===== src/rtl/parking_pkg.sv =====
// parking_pkg: shared types and default constants for the parking gate arbiter.
//   gate_state_t : gate sequencing FSM states
//   lane_t       : which lane currently owns the gate
//   DEF_*        : default timeout and timer-width values
package parking_pkg;

    typedef enum logic [2:0] {
        IDLE    = 3'd0,
        OPENING = 3'd1,
        PASS    = 3'd2,
        CLOSING = 3'd3,
        FAULT   = 3'd4
    } gate_state_t;

    typedef enum logic {
        ENTRY = 1'b0,
        EXIT  = 1'b1
    } lane_t;

    localparam int DEF_PASS_TIMEOUT = 1000;
    localparam int DEF_GATE_TIMEOUT = 255;
    localparam int DEF_TIMER_W      = 16;

    function automatic lane_t other_lane(input lane_t l);
        return (l == ENTRY) ? EXIT : ENTRY;
    endfunction

endpackage


===== src/rtl/parking_timeout_timer.sv =====
// parking_timeout_timer: saturating cycle counter with a programmable limit.
//   clk, reset_n : clock, async active-low reset
//   clear        : synchronous clear (has priority over enable)
//   enable       : count one per cycle while high
//   limit        : expiry threshold; expired is high once count >= limit-1
//   expired      : combinational flag from the registered count
module parking_timeout_timer #(
    parameter int TIMER_W = 16
) (
    input  logic               clk,
    input  logic               reset_n,
    input  logic               clear,
    input  logic               enable,
    input  logic [TIMER_W-1:0] limit,
    output logic               expired
);

    localparam logic [TIMER_W-1:0] CNT_MAX = '1;

    logic [TIMER_W-1:0] count;
    logic [TIMER_W:0]   count_p1;

    always_ff @(posedge clk or negedge reset_n) begin
        if (!reset_n)
            count <= '0;
        else if (clear)
            count <= '0;
        else if (enable && (count != CNT_MAX))
            count <= count + 1'b1;
    end

    // Compare count+1 against limit in one extra bit so a limit of 0
    // cannot underflow and the saturated maximum still compares correctly.
    assign count_p1 = {1'b0, count} + {{TIMER_W{1'b0}}, 1'b1};
    assign expired  = (count_p1 >= {1'b0, limit});

endmodule


===== src/rtl/parking_gate_arbiter.sv =====
// parking_gate_arbiter: arbitrates the entry and exit lanes for one shared
// barrier gate and sequences it open -> pass -> close with sensor handshakes
// and timeouts. Emits one-cycle count_inc/count_dec when a car is confirmed.
//   inputs : clk, reset_n (async, active low), entry_req, exit_req, lot_full,
//            lot_empty, gate_opened, gate_closed, car_passed, fault_clr
//   outputs: entry_grant, exit_grant (pulses), gate_open_cmd, count_inc,
//            count_dec (pulses), busy, fault -- all registered
// Build option: define EXIT_PRIORITY_EN for fixed exit-over-entry priority;
// otherwise simultaneous eligible requests are served round-robin.
module parking_gate_arbiter
    import parking_pkg::*;
#(
    parameter int PASS_TIMEOUT = DEF_PASS_TIMEOUT,
    parameter int GATE_TIMEOUT = DEF_GATE_TIMEOUT,
    parameter int TIMER_W      = DEF_TIMER_W
) (
    input  logic clk,
    input  logic reset_n,
    input  logic entry_req,
    input  logic exit_req,
    input  logic lot_full,
    input  logic lot_empty,
    input  logic gate_opened,
    input  logic gate_closed,
    input  logic car_passed,
    input  logic fault_clr,
    output logic entry_grant,
    output logic exit_grant,
    output logic gate_open_cmd,
    output logic count_inc,
    output logic count_dec,
    output logic busy,
    output logic fault
);

    localparam logic [TIMER_W-1:0] PASS_LIM = TIMER_W'(PASS_TIMEOUT);
    localparam logic [TIMER_W-1:0] GATE_LIM = TIMER_W'(GATE_TIMEOUT);

    gate_state_t state, next_state;
    lane_t       served_lane, next_lane;

    logic entry_ok, exit_ok;
    logic grant_e, grant_x, inc, dec;
    logic tmr_clear, tmr_enable, tmr_expired;
    logic [TIMER_W-1:0] tmr_limit;

    assign entry_ok = entry_req & ~lot_full;
    assign exit_ok  = exit_req  & ~lot_empty;

    // One timer shared by all timed states; the limit follows the state.
    assign tmr_limit  = (state == PASS) ? PASS_LIM : GATE_LIM;
    assign tmr_clear  = (next_state != state);
    assign tmr_enable = (state == OPENING) || (state == PASS) || (state == CLOSING);

    parking_timeout_timer #(.TIMER_W(TIMER_W)) u_timer (
        .clk     (clk),
        .reset_n (reset_n),
        .clear   (tmr_clear),
        .enable  (tmr_enable),
        .limit   (tmr_limit),
        .expired (tmr_expired)
    );

    always_comb begin
        next_state = state;
        next_lane  = served_lane;
        grant_e    = 1'b0;
        grant_x    = 1'b0;
        inc        = 1'b0;
        dec        = 1'b0;
        case (state)
            IDLE: begin
                if (entry_ok | exit_ok) begin
                    next_state = OPENING;
                    if (entry_ok & exit_ok) begin
`ifdef EXIT_PRIORITY_EN
                        next_lane = EXIT;
`else
                        next_lane = other_lane(served_lane);
`endif
                    end else if (entry_ok) begin
                        next_lane = ENTRY;
                    end else begin
                        next_lane = EXIT;
                    end
                    grant_e = (next_lane == ENTRY);
                    grant_x = (next_lane == EXIT);
                end
            end
            OPENING: begin
                if (gate_opened)
                    next_state = PASS;
                else if (tmr_expired)
                    next_state = FAULT;
            end
            PASS: begin
                // A confirmed car wins over a coincident timeout.
                if (car_passed) begin
                    next_state = CLOSING;
                    inc = (served_lane == ENTRY);
                    dec = (served_lane == EXIT);
                end else if (tmr_expired) begin
                    next_state = CLOSING;
                end
            end
            CLOSING: begin
                if (gate_closed)
                    next_state = IDLE;
                else if (tmr_expired)
                    next_state = FAULT;
            end
            FAULT: begin
                // Recovery goes through CLOSING so the gate must prove it is
                // down before another lane is served.
                if (fault_clr)
                    next_state = CLOSING;
            end
            default: next_state = IDLE;
        endcase
    end

    always_ff @(posedge clk or negedge reset_n) begin
        if (!reset_n) begin
            state         <= IDLE;
            served_lane   <= EXIT;
            entry_grant   <= 1'b0;
            exit_grant    <= 1'b0;
            gate_open_cmd <= 1'b0;
            count_inc     <= 1'b0;
            count_dec     <= 1'b0;
            busy          <= 1'b0;
            fault         <= 1'b0;
        end else begin
            state         <= next_state;
            served_lane   <= next_lane;
            entry_grant   <= grant_e;
            exit_grant    <= grant_x;
            gate_open_cmd <= (next_state == OPENING) || (next_state == PASS);
            count_inc     <= inc;
            count_dec     <= dec;
            busy          <= (next_state != IDLE);
            fault         <= (next_state == FAULT);
        end
    end

endmodule

===== config.mk =====
export PLATFORM = asap7
export DESIGN_NAME = parking_gate_arbiter
export DESIGN_NICKNAME = d
export VERILOG_FILES = /design/src/rtl/parking_pkg.sv /design/src/rtl/parking_timeout_timer.sv /design/src/rtl/parking_gate_arbiter.sv
export SDC_FILE = /design/constraint.sdc
export NUM_CORES = 1
export LEC_CHECK = 0
export BUFFER_PORTS_ARGS = -buffer_cell BUFx3_ASAP7_75t_R
export CAP_MARGIN = 40
export CORE_ASPECT_RATIO = 0.5
export CORE_MARGIN = 1.2
export CORE_UTILIZATION = 53
export CORNER = WC
export CTS_CLUSTER_SIZE = 14
export DETAILED_ROUTE_END_ITERATION = 16
export GPL_ROUTABILITY_DRIVEN = 0
export PLACE_DENSITY = 0.88
export SETUP_SLACK_MARGIN = 5.0
export SYNTH_ARGS = -nofsm -noshare
export SYNTH_HDL_FRONTEND = slang
export SYNTH_SLANG_ARGS = --single-unit

===== constraint.sdc =====
# times in ps, capacitances in fF
create_clock -name clk -period 510 [get_ports clk]
set_clock_uncertainty 5 [all_clocks]
set_input_delay 102 -clock clk [delete_from_list [all_inputs] [get_ports clk]]
set_output_delay 102 -clock clk [all_outputs]
set_load 2 [all_outputs]

# == After elaboration in Yosys (flattened, before gate mapping) ==
# Cells that the tools add are included.
# totals
latchBits,0
n_memories,0
inputBits,10
romBits,0
mem_bits_rw,0
reg_bits,27
word_cells,62
# classes
addsub,2
n_reduce_logical,8
shifts,0
muxes,24
multipliers,0
magnitude_cmp,1
div,0
bitwise_logic,8
n_eq_ne,9
# op_table
operator,n
$mux W16,2
$mux W3,7
$add A16 B1 Y17 const B,1
$ge A17 B10 Y1,1
$add A16 B1 Y16 const B,1
$ne A16 B16 Y1 const B,1
$pmux W3 S5,1
$mux W1,13
$mux W10,1
$eq A3 B2 Y1 const B,3
$eq A3 B1 Y1 const B,2
$eq A3 B3 Y1 const B,2
$not A1 Y1,4
$and A1 B1 Y1,3
$logic_not A3 Y1,1
$logic_or A1 B1 Y1,3
$ne A3 B3 Y1,1
$reduce_bool A3 Y1,1
$reduce_and A2 Y1,1
$reduce_bool A2 Y1,1
$logic_and A1 B1 Y1,1
$or A1 B1 Y1,1

# == Depth between registers and ports, before layout ==
# Gate-level depths: netlist (run 1).
# depth
word_depth,9
mapped_depth,10

# == Hierarchy ==
# A second synthesis (run 1) with hierarchy kept.
# hier_totals
hier_cells,266
area_unflattened_um2,32.557
# by_module_without_submodules
module,area_per_inst_um2,n_inst,seq_area_each_um2,cells_per_inst
parking_timeout_timer,23.197,1,6.065,193
parking_gate_arbiter,9.360,1,3.791,73

# == Least setup slack after synthesis (run 1) ==
# No wires, ideal clock.
# synth_timing
path_kind,reg2reg
from,reg u_timer.count[0]
to,reg gate_open_cmd
setup_time_ps,34.2
setup_slack_ps,-75.7
period_less_slack_ps,585.7
required_time_ps,470.8
path_stages_with_launch,11
path_buffers,4
t_arrival_ps,546.5
cell_sequence,DFFASRHQNx1 -> BUFx6f -> OR5x1 -> BUFx6f -> OR4x1 -> BUFx6f -> OA211x2 -> AND5x1 -> OR2x2 -> BUFx3 -> XOR2x2
# synth_between
elab_chain_cells,7
elab_cells_between_ends,11
# synth_lines
item,line_no,source
start: declaration,parking_timeout_timer.sv:20,logic [TIMER_W-1:0] count;
start signal: assignment,parking_timeout_timer.sv:29,count <= count + 1'b1;
$add A16 B1 Y17 (*),parking_timeout_timer.sv:34,"assign count_p1 = {1'b0, count} + {{TIMER_W{1'b0}}, 1'b1};"
$ge A17 B10 Y1 (*),parking_timeout_timer.sv:35,"assign expired = (count_p1 >= {1'b0, limit});"
$mux W3 (on tied branches),"parking_gate_arbiter.sv:93, parking_gate_arbiter.sv:109, parking_gate_arbiter.sv:102",
$mux W3 (on tied branches),"parking_gate_arbiter.sv:107, parking_gate_arbiter.sv:91, parking_gate_arbiter.sv:98",
$pmux W3 S5 (*),parking_gate_arbiter.sv:71,case (state)
named net next_state[1],parking_gate_arbiter.sv:39,"gate_state_t state, next_state;"
$eq A3 B1 Y1 or $eq A3 B2 Y1 (tied branches),parking_gate_arbiter.sv:138,gate_open_cmd <= (next_state == OPENING) || (next_state == PASS);
$logic_or A1 B1 Y1 (*),parking_gate_arbiter.sv:138,
end signal: assignment,parking_gate_arbiter.sv:138,
end: declaration,parking_gate_arbiter.sv:29,"output logic gate_open_cmd,"
# Mark *: on every way through the listed nets, which the timed path passes. The rest lies on a longest branch.
# A chain may end at the register's enable or synchronous reset.

# == Worst setup path in the final report (run 1) ==
# layout_timing
from,reg u_timer.count[7]
to,reg gate_open_cmd
# layout_between
elab_chain_cells,7
elab_cells_between_ends,11
# layout_lines
item,line_no
$add A16 B1 Y17 (*),parking_timeout_timer.sv:34
$ge A17 B10 Y1 (*),parking_timeout_timer.sv:35
$mux W3 (on tied branches),"parking_gate_arbiter.sv:93, parking_gate_arbiter.sv:109, parking_gate_arbiter.sv:102"
$mux W3 (on tied branches),"parking_gate_arbiter.sv:107, parking_gate_arbiter.sv:91, parking_gate_arbiter.sv:98"
$pmux W3 S5 (*),parking_gate_arbiter.sv:71
$eq A3 B1 Y1 or $eq A3 B2 Y1 (tied branches),parking_gate_arbiter.sv:138
$logic_or A1 B1 Y1 (*),parking_gate_arbiter.sv:138
# Mark *: on every way between the ends. The rest lies on a longest branch, timed or not.

==> out/results.tsv, run 1 <==
metric	value	unit
run_status	finished with violations	
violations	negative setup slack	
antenna_cells	0	
die_w	11.6	µm
htreeDepth	1	
fp-row-count	16	
critPathLaunchType	flip-flop	
grt_pass1_wl	745	µm
synth.avg_cell_area	0.145	µm²
antenna_left	0	
critPathKind	flip-flop to flip-flop	
cp_max_fo	4	
final_core_util	0.696	
drc	0	
clk_pin_slew	74	ps
cts_tree	built	
area.growth.synth_to_final	22.4	%
hold_ws	15.4	ps
fill_cells	167	
io_buffers	16	
synth_seq_area_share	0.440	
grt_max_degree	27	
final_nets	229	
max_freq	1.89	GHz
dr.pass1.iters	4	
fin_crit	528	ps
crit_buf_inv	0	
multi_input_area	11.0	µm²
start_util	0.569	
dpl_cell_area	26.2	µm²
period_share	1.04	
fin_ws	-18.1	ps
syn_inst	155	
drv_slew	0	
cpMaxStageDelayCell	DFFASRHQNx1	
track_usage	0.0698	
dp_hpwl	321	µm
pin_count	17	
routedWlPerCell	1.80	µm
finalInstanceArea	27.5	µm²
critPathTopFamily	simple AND/OR/NAND/NOR gates	
dr.first_iter.drc_count	43	
drt_wl_total	449	µm
setup_viol	17	
worstPathCellList	OR5x1 > OR4x1 > OA211x2 > AND4x1 > OR3x1 > XOR2x2	
syn-cell-area	22.4	µm²
cp.required	560	ps
grt_overflow	0	
wl_m2	155	µm
cts-root-buf	BUFx2	
power.leakage	297	nW
dieArea	81.2	µm²
clk_path_buf_depth	2	
insertion_delay	79	ps
hold_viol_final	0	
ys_ff_latch	26	
via_per_inst	6.97	
seq_area	9.86	µm²
grt_pass1_vias	1556	
die_h	7.00	µm
power_density	6060	nW/µm²
cts_buffers	3	
tightest_slew	121	ps
end_kind	flip-flop	
synth_top_area_cell	DFFASRHQNx1	
slew_headroom	0.623	
synthTopCellsByArea	DFFASRHQNx1, OAI21x1, XOR2x2, OR3x1, AND3x1	
m3WireLength	231	µm
drv_cap	0	
synth.top_cell.area_share	0.440	
synth_warnings	1	
hold_class	input port to asynchronous set/reset pin	
critical_path.max_stage_delay	109	ps
netlist-cell-type-count	30	
drive_gt1_frac	0.376	
p_total	166	µW
wl_m4	54	µm
numClockSinks	26	
vias	1743	
arrival	578	ps
core_area	39.4	µm²
grt_setup_unrepaired	true	
vdd.ir_drop.worst	2.44	mV
tns	-146	ps
timing repair:
action,4_1_cts,5_1_grt
setup buffers,1,5
hold buffers,0,0
pin swaps,4,14
gates resized for setup,2,2
cloned,2,0
endpoints found under the setup margin,17,18
kinds of logic (layout without fill, tap and decap cells):
logic type	count (synthesis)	in the layout	share of synthesized area
other	1	26	0.00195
buffers and inverters	29	65	0.0852
DFF	26	26	0.440
and+or+nand+nor	67	68	0.287
AOI/OAI and AO/OA	24	25	0.129
xor gates and xnor gates	8	8	0.0572
cells in the mapped netlist:
master       instances
OA211x2              2
BUFx6f               4
TIEHIx1              1
AND3x1              10
OA31x2               1
AND5x1               1
OR5x1                3
INVx1               19
AOI21x1              3
DFFASRHQNx1         26
OR3x1               11
OR2x2                2
AOI221x1             1
AND3x2               8
NOR2x1               3
AO21x1               3
AO32x1               1
OR3x2                1
AND4x2               2
OA21x2               1
AND2x2               7
AO22x1               1
OR4x1                6
AND4x1               7
OAI21x1             11
BUFx2                2
NAND2x1              5
XOR2x2               8
BUFx3                4
NOR3x1               1
path summary, 6_finish.rpt:
check / startpoint / end / slack [ps] / cells after the start
max: u_timer.count[7]$_DFFE_PN0P_ / gate_open_cmd$_DFF_PN0_ / -18 / 6
min: reset_n / u_timer.count[4]$_DFFE_PN0P_ / 15 / 1
min reg2reg: served_lane$_DFFE_PN1P_ / served_lane$_DFFE_PN1P_ / 86 / 1
min in group clk: car_passed / count_dec$_DFF_PN0_ / 28 / 2
max reg2reg: u_timer.count[7]$_DFFE_PN0P_ / gate_open_cmd$_DFF_PN0_ / -18 / 6
max in group asynchronous: reset_n / served_lane$_DFFE_PN1P_ / 411 / 1
cell usage in the layout (no fill, tap or decap):
| master | count |
|---|---|
| OR5x1 | 3 |
| AO21x1 | 3 |
| OAI21x1 | 11 |
| AOI21x1 | 3 |
| INVx1 | 19 |
| AND4x2 | 2 |
| OR2x2 | 2 |
| OR4x1 | 6 |
| NOR2x1 | 3 |
| TIEHIx1 | 26 |
| XOR2x2 | 8 |
| NOR3x1 | 1 |
| BUFx2 | 26 |
| AOI221x1 | 1 |
| OR3x2 | 2 |
| AND3x2 | 9 |
| AND3x1 | 9 |
| AO32x1 | 1 |
| OA21x2 | 2 |
| AO22x1 | 1 |
| BUFx6f | 1 |
| AND2x2 | 7 |
| OA211x2 | 2 |
| NAND2x1 | 5 |
| BUFx3 | 18 |
| OR3x1 | 11 |
| INVx3 | 1 |
| AND4x1 | 7 |
| AND5x2 | 1 |
| OA31x2 | 1 |
| DFFASRHQNx1 | 26 |
report_power, final:
| group | switching (mW) | leakage, nW | internal [mW] |
|---|---|---|---|
| registers | 0.00562 | 50.9 | 0.0429 |
| logic | 0.0534 | 243 | 0.0438 |
| clock network | 0.0148 | 3.89 | 0.00552 |
| total | 0.0739 | 297 | 0.0923 |
layout make-up:
cell class,count,share of cell area
multi-input cells,101,0.401
flip-flops and latches,26,0.359
repair buffers,42,0.124
tie cells,26,0.0414
well taps,32,0.0340
inverters,19,0.0303
clock buffers,3,0.00797
clock inverters,1,0.00266
layer usage:
layer | up-vias | part of all wire | global-route usage
M1 | 643 | - | -
M2 | 942 | 0.35 | 0.158
M3 | 146 | 0.51 | 0.148
M4 | 12 | 0.12 | 0.0195
M5 | 0 | 0.018 | 0.0125
M6 | 0 | 0 | 0
M7 | - | 0 | 0
state kept, by name, indices dropped and copies added (netlist names):
register,flops
busy,1
count_dec,1
count_inc,1
entry_grant,1
exit_grant,1
fault,1
gate_open_cmd,1
served_lane,1
state,2
u_timer.count,16
stage by stage:
| stage | setup slack (ps) | cells |
|---|---|---|
| after detailed placement | -6.45 | 238 |
| after global routing | -23.6 | 250 |
| final | -18.1 | 250 |
| after floorplan | -69.9 | 180 |
| after CTS | -5.82 | 245 |
| after global placement | -4.00 | 238 |
No activity file was read; power rests on OpenSTA's default activity.
==> inputs of run 2 (changes only) <==
Clock period 510 ps to 465 ps, I/O delays scaled along.
==> run 2 against run 1 <==
  * The run still ends with negative setup slack unresolved
  * Clock-buffer cell count stayed put
  * Wire length is 2.2% higher
  * Critical path type unchanged
  * Final area is 2.3% higher
  * Final cell count is 3.2% higher
  * Global-route usage is 0.15 points higher
  * Clock power is 9% higher
  * Setup slack worse by 39 ps
  * Combinational power is 17% higher
  * Die area stayed put
  * Largest cell class unchanged
==> out/results.tsv, run 2 (same netlist as run 1, synthesis figures left out) <==
metric	value	unit	change
run_status	finished with violations		
violations	negative setup slack		
drive_gt1_frac	0.398		+0.0221
pin_count	17		unchanged
fin_crit	522	ps	-5.89 ps
finalNonFillerCells	258		+3.2%
critPathTopFamily	simple AND/OR/NAND/NOR gates		
cp_max_fo	8		+4
slew_headroom	0.598		-0.0254
final_core_util	0.712		+0.0159
dieArea	81.2	µm²	unchanged
final_common_cell	BUFx2		
dp_hpwl	331	µm	+3.4%
setup_viol	20		+3
drt_wl_total	459	µm	+2.2%
drv_cap	0		unchanged
crit_cells	7		+1
intPower	104	µW	+13%
combPwrFrac	0.608		+0.022
cts_buffers	3		unchanged
power.leakage	310	nW	+4.2%
clkPwrFrac	0.118		-0.004
dr.first_iter.drc_count	42		-2.3%
critPathLaunchType	flip-flop		
grt_setup_unrepaired	true		
max_freq	1.91	GHz	+1.1%
vdd.ir_drop.worst	2.86	mV	+17%
area.growth.synth_to_final	25.2	%	
top_register	u_timer.count		
r2r_cells	7		+1
clk_path_buf_depth	2		unchanged
track_usage	0.0712		+0.00147
largest_register_ffs	16		unchanged
seqPwrFrac	0.274		-0.018
mostFrequentLayoutCells	BUFx2, DFFASRHQNx1, TIEHIx1, BUFx3, INVx1		
grt_max_degree	27		unchanged
cp.required	511	ps	-49 ps
tns	-949	ps	-803 ps
hold_ws	8.93	ps	-6.42 ps
routedWlPerCell	1.78	µm	-0.94%
p_sw	82.7	µW	+12%
crit_buf_inv	1		+1
die_h	7.00	µm	unchanged
grt_pass1_wl	755	µm	+1.3%
tightest_slew	129	ps	+8.14 ps
arrival	568	ps	-10 ps
cpMaxStageDelayCell	DFFASRHQNx1		
switching_share	0.442		-0.00237
ctsHoldBuffers	0		unchanged
die_w	11.6	µm	unchanged
biggestRegsByFlops	u_timer.count: 16 flops, state: 2 flops		
hold_class	input port to asynchronous set/reset pin		
grt_pass1_vias	1582		+1.7%
htreeDepth	1		unchanged
cts-root-buf	BUFx2		
finalInstanceArea	28.1	µm²	+2.3%
core_area	39.4	µm²	unchanged
via_per_inst	7.11		+2.0%
power_density	6670	nW/µm²	+10%
end_kind	flip-flop		
dpl_cell_area	27.3	µm²	+3.9%
worstPathCellList	OR5x1 > BUFx3 > NOR2x1 > OR3x1 > AND5x2 > OR3x2 > AND4x2		
dp_slack	-49.2	ps	-42.8 ps
insertion_delay	79	ps	about the same
p_total	187	µW	+13%
antenna_cells	0		unchanged
antenna_left	0		unchanged
grt_overflow	0		unchanged
drc	0		unchanged
period_share	1.12		+0.0875
critPathKind	flip-flop to flip-flop		
cts_tree	built		
clk_pin_slew	73	ps	about the same
dr.pass1.iters	4		unchanged
numClockSinks	26		unchanged
start_util	0.569		unchanged
io_buffers	16		unchanged
final_nets	237		+3.5%
fin_ws	-57.2	ps	-39.1 ps
hold_viol_final	0		unchanged
critical_path.max_stage_delay	113	ps	+3 ps
place_inst	251		+5.5%
drv_slew	0		unchanged
fp-row-count	16		unchanged
vias	1834		+5.2%
==> run 2: cell types whose count changed in the layout (fill, tap and decap cells not counted), sizes merged <==
cell / previous run / this run
BUF: 45 / 53
==> run 2: layout make-up <==
class	count	area, µm²
inverter	19	0.831
fill	150	11.3
clock inverter	1	0.0729
tie	26	1.14
multi-input combinational	101	11.0
timing repair buffer	50	4.02
sequential	26	9.86
tap	32	0.933
clock buffer	3	0.219
==> run 2: repair_timing <==
action / CTS / global route
setup buffers: 1 / 0
resized for setup: 3 / 3
endpoints found under the setup margin: 20 / 20
pin swaps: 14 / 7
gates cloned: 2 / 0
==> run 2: power groups by stage <==
stage / registers [mW] / clock network, mW / logic (mW)
final: 0.0514 / 0.0221 / 0.114
after global routing: 0.0517 / 0.0234 / 0.118
after CTS: 0.0513 / 0.0218 / 0.112
after detailed placement: 0.0524 / 0 / 0.103
after global placement: 0.0523 / 0 / 0.101
after floorplan: 0.0543 / 0 / 0.0882
==> run 2: final timing paths <==
check                                           endpoint  slack [ps]                    startpoint
max                        u_timer.count[12]$_DFFE_PN0P_         -57  u_timer.count[4]$_DFFE_PN0P_
min                         u_timer.count[0]$_DFFE_PN0P_           9                       reset_n
max reg2reg                u_timer.count[12]$_DFFE_PN0P_         -57  u_timer.count[4]$_DFFE_PN0P_
min reg2reg                      served_lane$_DFFE_PN1P_          85       served_lane$_DFFE_PN1P_
max in group asynchronous        served_lane$_DFFE_PN1P_         372                       reset_n
min in group clk                     count_inc$_DFF_PN0_          19                    car_passed
==> run 2: worst reg2reg max path: stages, from the launching register on <==
cell	delay, ps
DFFASRHQNx1	113
OR5x1	85
BUFx3	46
NOR2x1	30
OR3x1	42
AND5x2	68
OR3x2	47
AND4x2	58
==> run 2: metal layers <==
layer	up-vias	wire (µm)	track usage	part of all wire
M7	-	0	0	0
M6	0	0	0	0
M5	0	9	0.0125	0.020
M4	19	63	0.0219	0.14
M3	184	236	0.151	0.51
M2	972	149	0.160	0.32
M1	659	-	-	-
